## config.mk

```make
export PLATFORM = asap7
export DESIGN_NAME = opsel_sequencer
export DESIGN_NICKNAME = d
export VERILOG_FILES = /design/src/rtl/opsel_pkg.sv /design/src/rtl/opsel_onehot_dec.sv /design/src/rtl/opsel_sequencer.sv
export SDC_FILE = /design/constraint.sdc
export NUM_CORES = 1
export LEC_CHECK = 0
export BUFFER_PORTS_ARGS = -buffer_cell BUFx2_ASAP7_75t_R
export CAP_MARGIN = 20
export CELL_PAD_IN_SITES_DETAIL_PLACEMENT = 1
export CELL_PAD_IN_SITES_GLOBAL_PLACEMENT = 1
export CORE_MARGIN = 1
export CORE_UTILIZATION = 39
export CORNER = WC
export DETAILED_ROUTE_END_ITERATION = 12
export PLACE_DENSITY = 0.88
export SYNTH_ARGS = -nofsm -noshare
export SYNTH_HDL_FRONTEND = slang
export SYNTH_SLANG_ARGS = --single-unit
```

## constraint.sdc

```tcl
# times in ps, capacitances in fF
create_clock -name i_clk -period 790 [get_ports i_clk]
set_clock_uncertainty 20 [all_clocks]
set_input_delay 39.5 -clock i_clk [delete_from_list [all_inputs] [get_ports i_clk]]
set_output_delay 39.5 -clock i_clk [all_outputs]
set_load 1 [all_outputs]
```

## src/rtl/opsel_pkg.sv

```systemverilog
// opsel_pkg: shared types and constants for the ALU op-select sequencer.
//   NUM_OPS / OPCODE_W : channel count of the one-hot op mux and opcode width.
//   opcode_t, sel_t     : opcode and one-hot select bus types.
//   state_t             : sequencer FSM states.
package opsel_pkg;

    localparam int unsigned NUM_OPS  = 16;
    localparam int unsigned OPCODE_W = 4;

    typedef logic [OPCODE_W-1:0] opcode_t;
    typedef logic [NUM_OPS-1:0]  sel_t;

    typedef enum logic [1:0] {
        IDLE = 2'd0,
        EXEC = 2'd1,
        ERR  = 2'd2
    } state_t;

endpackage

```

## src/rtl/opsel_onehot_dec.sv

```systemverilog
// opsel_onehot_dec: combinational opcode to one-hot select decoder.
//   i_opcode : operation number 0..NUM_OPS-1.
//   o_select : one-hot select, bit i_opcode set.
module opsel_onehot_dec
    import opsel_pkg::*;
(
    input  opcode_t i_opcode,
    output sel_t    o_select
);

    assign o_select = sel_t'(1) << i_opcode;

endmodule

```

## src/rtl/opsel_sequencer.sv

```systemverilog
// opsel_sequencer: accepts an opcode over valid/ready and drives the one-hot select bus of the
// ALU op mux for one cycle, or MULTI_CYCLES cycles for ops flagged in MULTI_MASK. Select is
// all-zero whenever no op is active.
// Optional build macro OPSEL_ILLEGAL_TRAP_EN: opcodes flagged in ILLEGAL_MASK are trapped in a
// one-cycle ERR state that pulses o_err instead of executing. Without it o_err is tied low.
// Ports:
//   i_clk       : clock, rising edge.
//   i_rst_n     : synchronous active-low reset.
//   i_op_valid  : opcode request valid.
//   i_opcode    : opcode 0..15.
//   o_op_ready  : high in IDLE; request accepted on i_op_valid && o_op_ready.
//   o_select    : one-hot select, zero when idle.
//   o_sel_valid : select is driving an active op.
//   o_done      : pulse in the last select cycle of an op.
//   o_err       : pulse for a trapped illegal opcode.
module opsel_sequencer
    import opsel_pkg::*;
#(
    parameter int unsigned MULTI_CYCLES = 4,
    parameter logic [15:0] MULTI_MASK   = 16'hC000,
    parameter logic [15:0] ILLEGAL_MASK = 16'h0100
) (
    input  logic        i_clk,
    input  logic        i_rst_n,
    input  logic        i_op_valid,
    input  logic [3:0]  i_opcode,
    output logic        o_op_ready,
    output logic [15:0] o_select,
    output logic        o_sel_valid,
    output logic        o_done,
    output logic        o_err
);

    localparam int unsigned CntW = $clog2(MULTI_CYCLES + 1);
    localparam logic [CntW-1:0] CntMulti = CntW'(MULTI_CYCLES - 1);
    localparam logic [CntW-1:0] CntOne   = CntW'(1);

    state_t          r_state;
    logic [CntW-1:0] r_cnt;
    opcode_t         r_op;
    logic            r_sel_valid;
    logic            r_done;
    sel_t            w_dec_sel;
    logic [CntW-1:0] w_first_cnt;

    // Remaining select cycles after the first one.
    assign w_first_cnt = MULTI_MASK[i_opcode] ? CntMulti : '0;

`ifdef OPSEL_ILLEGAL_TRAP_EN
    logic r_err;
    logic w_trap;
    assign w_trap = ILLEGAL_MASK[i_opcode];
    assign o_err  = r_err;
`else
    logic w_unused_illegal;
    assign w_unused_illegal = ^ILLEGAL_MASK;
    assign o_err = 1'b0;
`endif

    always_ff @(posedge i_clk) begin
        if (!i_rst_n) begin
            r_state     <= IDLE;
            r_cnt       <= '0;
            r_op        <= '0;
            r_sel_valid <= 1'b0;
            r_done      <= 1'b0;
`ifdef OPSEL_ILLEGAL_TRAP_EN
            r_err       <= 1'b0;
`endif
        end else begin
            unique case (r_state)
                IDLE: begin
                    if (i_op_valid) begin
                        r_op <= i_opcode;
`ifdef OPSEL_ILLEGAL_TRAP_EN
                        if (w_trap) begin
                            r_state <= ERR;
                            r_err   <= 1'b1;
                        end else begin
                            r_state     <= EXEC;
                            r_sel_valid <= 1'b1;
                            r_cnt       <= w_first_cnt;
                            r_done      <= (w_first_cnt == '0);
                        end
`else
                        r_state     <= EXEC;
                        r_sel_valid <= 1'b1;
                        r_cnt       <= w_first_cnt;
                        r_done      <= (w_first_cnt == '0);
`endif
                    end
                end
                EXEC: begin
                    if (r_cnt != '0) begin
                        r_cnt  <= r_cnt - CntOne;
                        // Next cycle is the last one when the count reaches zero.
                        r_done <= (r_cnt == CntOne);
                    end else begin
                        r_state     <= IDLE;
                        r_sel_valid <= 1'b0;
                        r_done      <= 1'b0;
                    end
                end
`ifdef OPSEL_ILLEGAL_TRAP_EN
                ERR: begin
                    r_state <= IDLE;
                    r_err   <= 1'b0;
                end
`endif
                default: begin
                    r_state     <= IDLE;
                    r_sel_valid <= 1'b0;
                    r_done      <= 1'b0;
                end
            endcase
        end
    end

    opsel_onehot_dec u_dec (
        .i_opcode (r_op),
        .o_select (w_dec_sel)
    );

    // Gated by the registered valid so the bus is zero outside EXEC.
    assign o_select    = r_sel_valid ? w_dec_sel : '0;
    assign o_sel_valid = r_sel_valid;
    assign o_done      = r_done;
    assign o_op_ready  = (r_state == IDLE);

endmodule

```

==> summary.md <==
| Metric | Value |
|---|---|
| Status | finished, final reports clean |
| Syn_area_per_cell | ~0.12 um^2 |
| Starting Density | 0.412 |
| # clock sinks | 9 |
| Gr busiest metal | M2 |
| Dominant synthesized flop cell | DFFHQNx1 |
| Worst path required time | approximately 730 ps |
| Slew @ Worst Pin | roughly 200 ps |
| Power Density | about 2500 nW/um^2 |
| Fin. max-slew vios | 0 |
| Clock transition at path regs | ~27 ps |
| Yosys top cell area share | 0.292 |
| I/O pins | 27 |
| TritonCTS clock tree | built |
| #FFs+latches synth | 9 |
| M2 usage | 0.114 |
| # diodes | 0 |
| Async set-or-reset flop fraction in the synthesized netlist | 0 |
| M4 usage | 0.0276 |
| Residual DRC | 0 |
| Combinational power share | 0.224 |
| Hold WC Path Type | primary input to register |
| CTS buffer count | 3 |
| First-pass GRT wire length | about 310 um |
| WS Path Type | register to output pin |
| Pleak | roughly 140 nW |
| Total grt overflow | 0 |
| Initial DRC Count | 14 |
| Peak VDD IR | a little over 0.7 mV |
| Unrepaired setup endpoints after global routing | no |
| P_sw | roughly 0.0083 mW |
| Hpwl dp | 152 um |
| Number of global-route vias before repair | 732 |
| Final ANT Viol Nets | 0 |
| CP startpoint kind | register |
| Most frequent cells in the layout | 29 x BUFx2, 13 x AND4x1, 9 x DFFHQNx1 |
| Number of max-cap violations | 0 |
| Flop pwr share | 0.503 |
| RePlAce Congestion | 0.477 |
| Die Width | ~7 um |
| Nets | between 100 and 150 |
| Router iterations before antenna repair | 2 |
| Worst-skew pair later-pin latency | ~56 ps |
| GR Util All Layers | 0.0559 |
| Final cycle utilization of the critical path | 0.561 |
| Routed WL | about 190 um |
| Arrival @ worst endpoint | ~380 ps |
| Die ar. | roughly 46 um^2 |
| Post-cts sizing count | 0 |
| Wire length per cell | between 1 and 1.5 um |
| TNS Setup | 0 ps |
| H-Tree Depth | 1 |
| Most common cell after layout, fill and taps aside | BUFx2 |
| Sw frac | 0.305 |
| Synth area leaders | DFFHQNx1 29%, AND4x1 15%, NAND2x1 6.8% |
| Tmin final | between 400 and 500 ps |
| Avg Vias per Cell | approximately 5.6 |
| Post-CTS setup buffer count | 0 |
| Hold buffer count at CTS | 0 |
| Port bufs | 25 |
| Syn Inst Count | 76 |
| Largest area contributor in the synthesized netlist | DFFHQNx1 |
| Max Freq | approximately 2300 MHz |
| Syn_nets | 83 |
| Final setup vio count | 0 |
| Hold Fails Final Rpt | 0 |
| Crit end category | output pin |
| CTS Buffer Depth | 2 |
| Slew headroom | 0.375 |
| Synth cell types | 23 |
| Finished Core Util | 0.509 |
| Grt M3 use | 0.101 |
| Area Overhead vs Synth | 23.5% |
| Layout cell share with drive strength beyond 1 | 0.453 |
| Critical path fanouts, max | 11 |
| Via count | 721 |
| Ys Warns | 1 |
| Row count | 17 |
| Core box area | between 20 and 25 um^2 |
| Mapped Area | 9.00 um^2 |
| Seq/Total Area, Yosys | 0.292 |
| Root Driver | BUFx2 |
| Largest net degree at the start of global routing | 13 |
| Int Pwr | approximately 0.019 mW |
| Die height | 6.80 um |
| Clock power frac | 0.273 |
-- power groups by stage --
| stage | sequential (mW) | clock (mW) | combinational, mW |
|---|---|---|---|
| global route | 0.0139 | 0.00790 | 0.00646 |
| global placement | 0.0140 | 0 | 0.00605 |
| CTS | 0.0137 | 0.00756 | 0.00617 |
| finish | 0.0137 | 0.00746 | 0.00613 |
| detailed placement | 0.0141 | 0 | 0.00612 |
| floorplan | 0.0128 | 0 | 0.00689 |
-- path summary, 6_finish.rpt --
kind / start / end / slack, ps / depth (start not counted)
worst max-delay path: o_sel_valid / o_select[1] / 346 / 3
worst min-delay path: i_rst_n / o_sel_valid / 4 / 2
worst max register to register: o_sel_valid / r_cnt[1] / 447 / 3
worst min register to register: r_cnt[2] / r_cnt[2] / 74 / 2
-- logic make-up (layout without fill, tap and decap cells) --
kind of cell | after synthesis | count (layout) | share of synthesized area
other | 1 | 1 | 0.00486
buffers and inverters | 19 | 38 | 0.165
and+or+nand+nor | 36 | 36 | 0.395
AOI/OAI and AO/OA | 11 | 11 | 0.143
DFF | 9 | 9 | 0.292
-- cell usage after synthesis (2+ instances only) --
cell / n
AND2x2: 3
AO21x1: 2
NOR2x1: 3
AND4x1: 13
DFFHQNx1: 9
BUFx2: 8
AND3x1: 4
INVx1: 8
OA211x2: 5
NAND2x1: 7
AO22x1: 2
-- critical path, cell delays in order (launching register included) --
cell,delay (ps)
DFFHQNx1,163
NOR2x1,87
AND4x1,47
BUFx2,30
-- area by class of cell --
type,count,area (um^2)
sequential,9,2.62
multi-input combinational,47,4.84
tap,34,0.991
tie,1,0.0437
clock buffer,4,0.292
timing repair buffer,25,1.82
inverter,9,0.496
fill,170,10.7
-- flip-flops by register name, indices dropped and copies added, names as in the netlist --
name         flops
r_op             4
r_cnt            3
o_done           1
o_sel_valid      1
-- metrics by stage --
stage	std cells	setup WS (ps)	total power [mW]	cell area [um^2]	hold WS, ps
finish	129	346	0.0273	11.1	3.98
global route	129	333	0.0282	11.1	4.04
CTS	129	347	0.0275	11.1	3.68
detailed placement	125	412	0.0202	10.8	67.8
global placement	125	419	0.0201	10.8	66.5
floorplan	76	474	0.0197	9.00	22.4
-- layer usage --
| metal | part of all wire | wire length, um |
|---|---|---|
| M7 | 0 | 0 |
| M6 | 0 | 0 |
| M5 | 0.058 | 11 |
| M4 | 0.11 | 21 |
| M3 | 0.43 | 83 |
| M2 | 0.39 | 75 |
(Power assumes the default switching activity.)
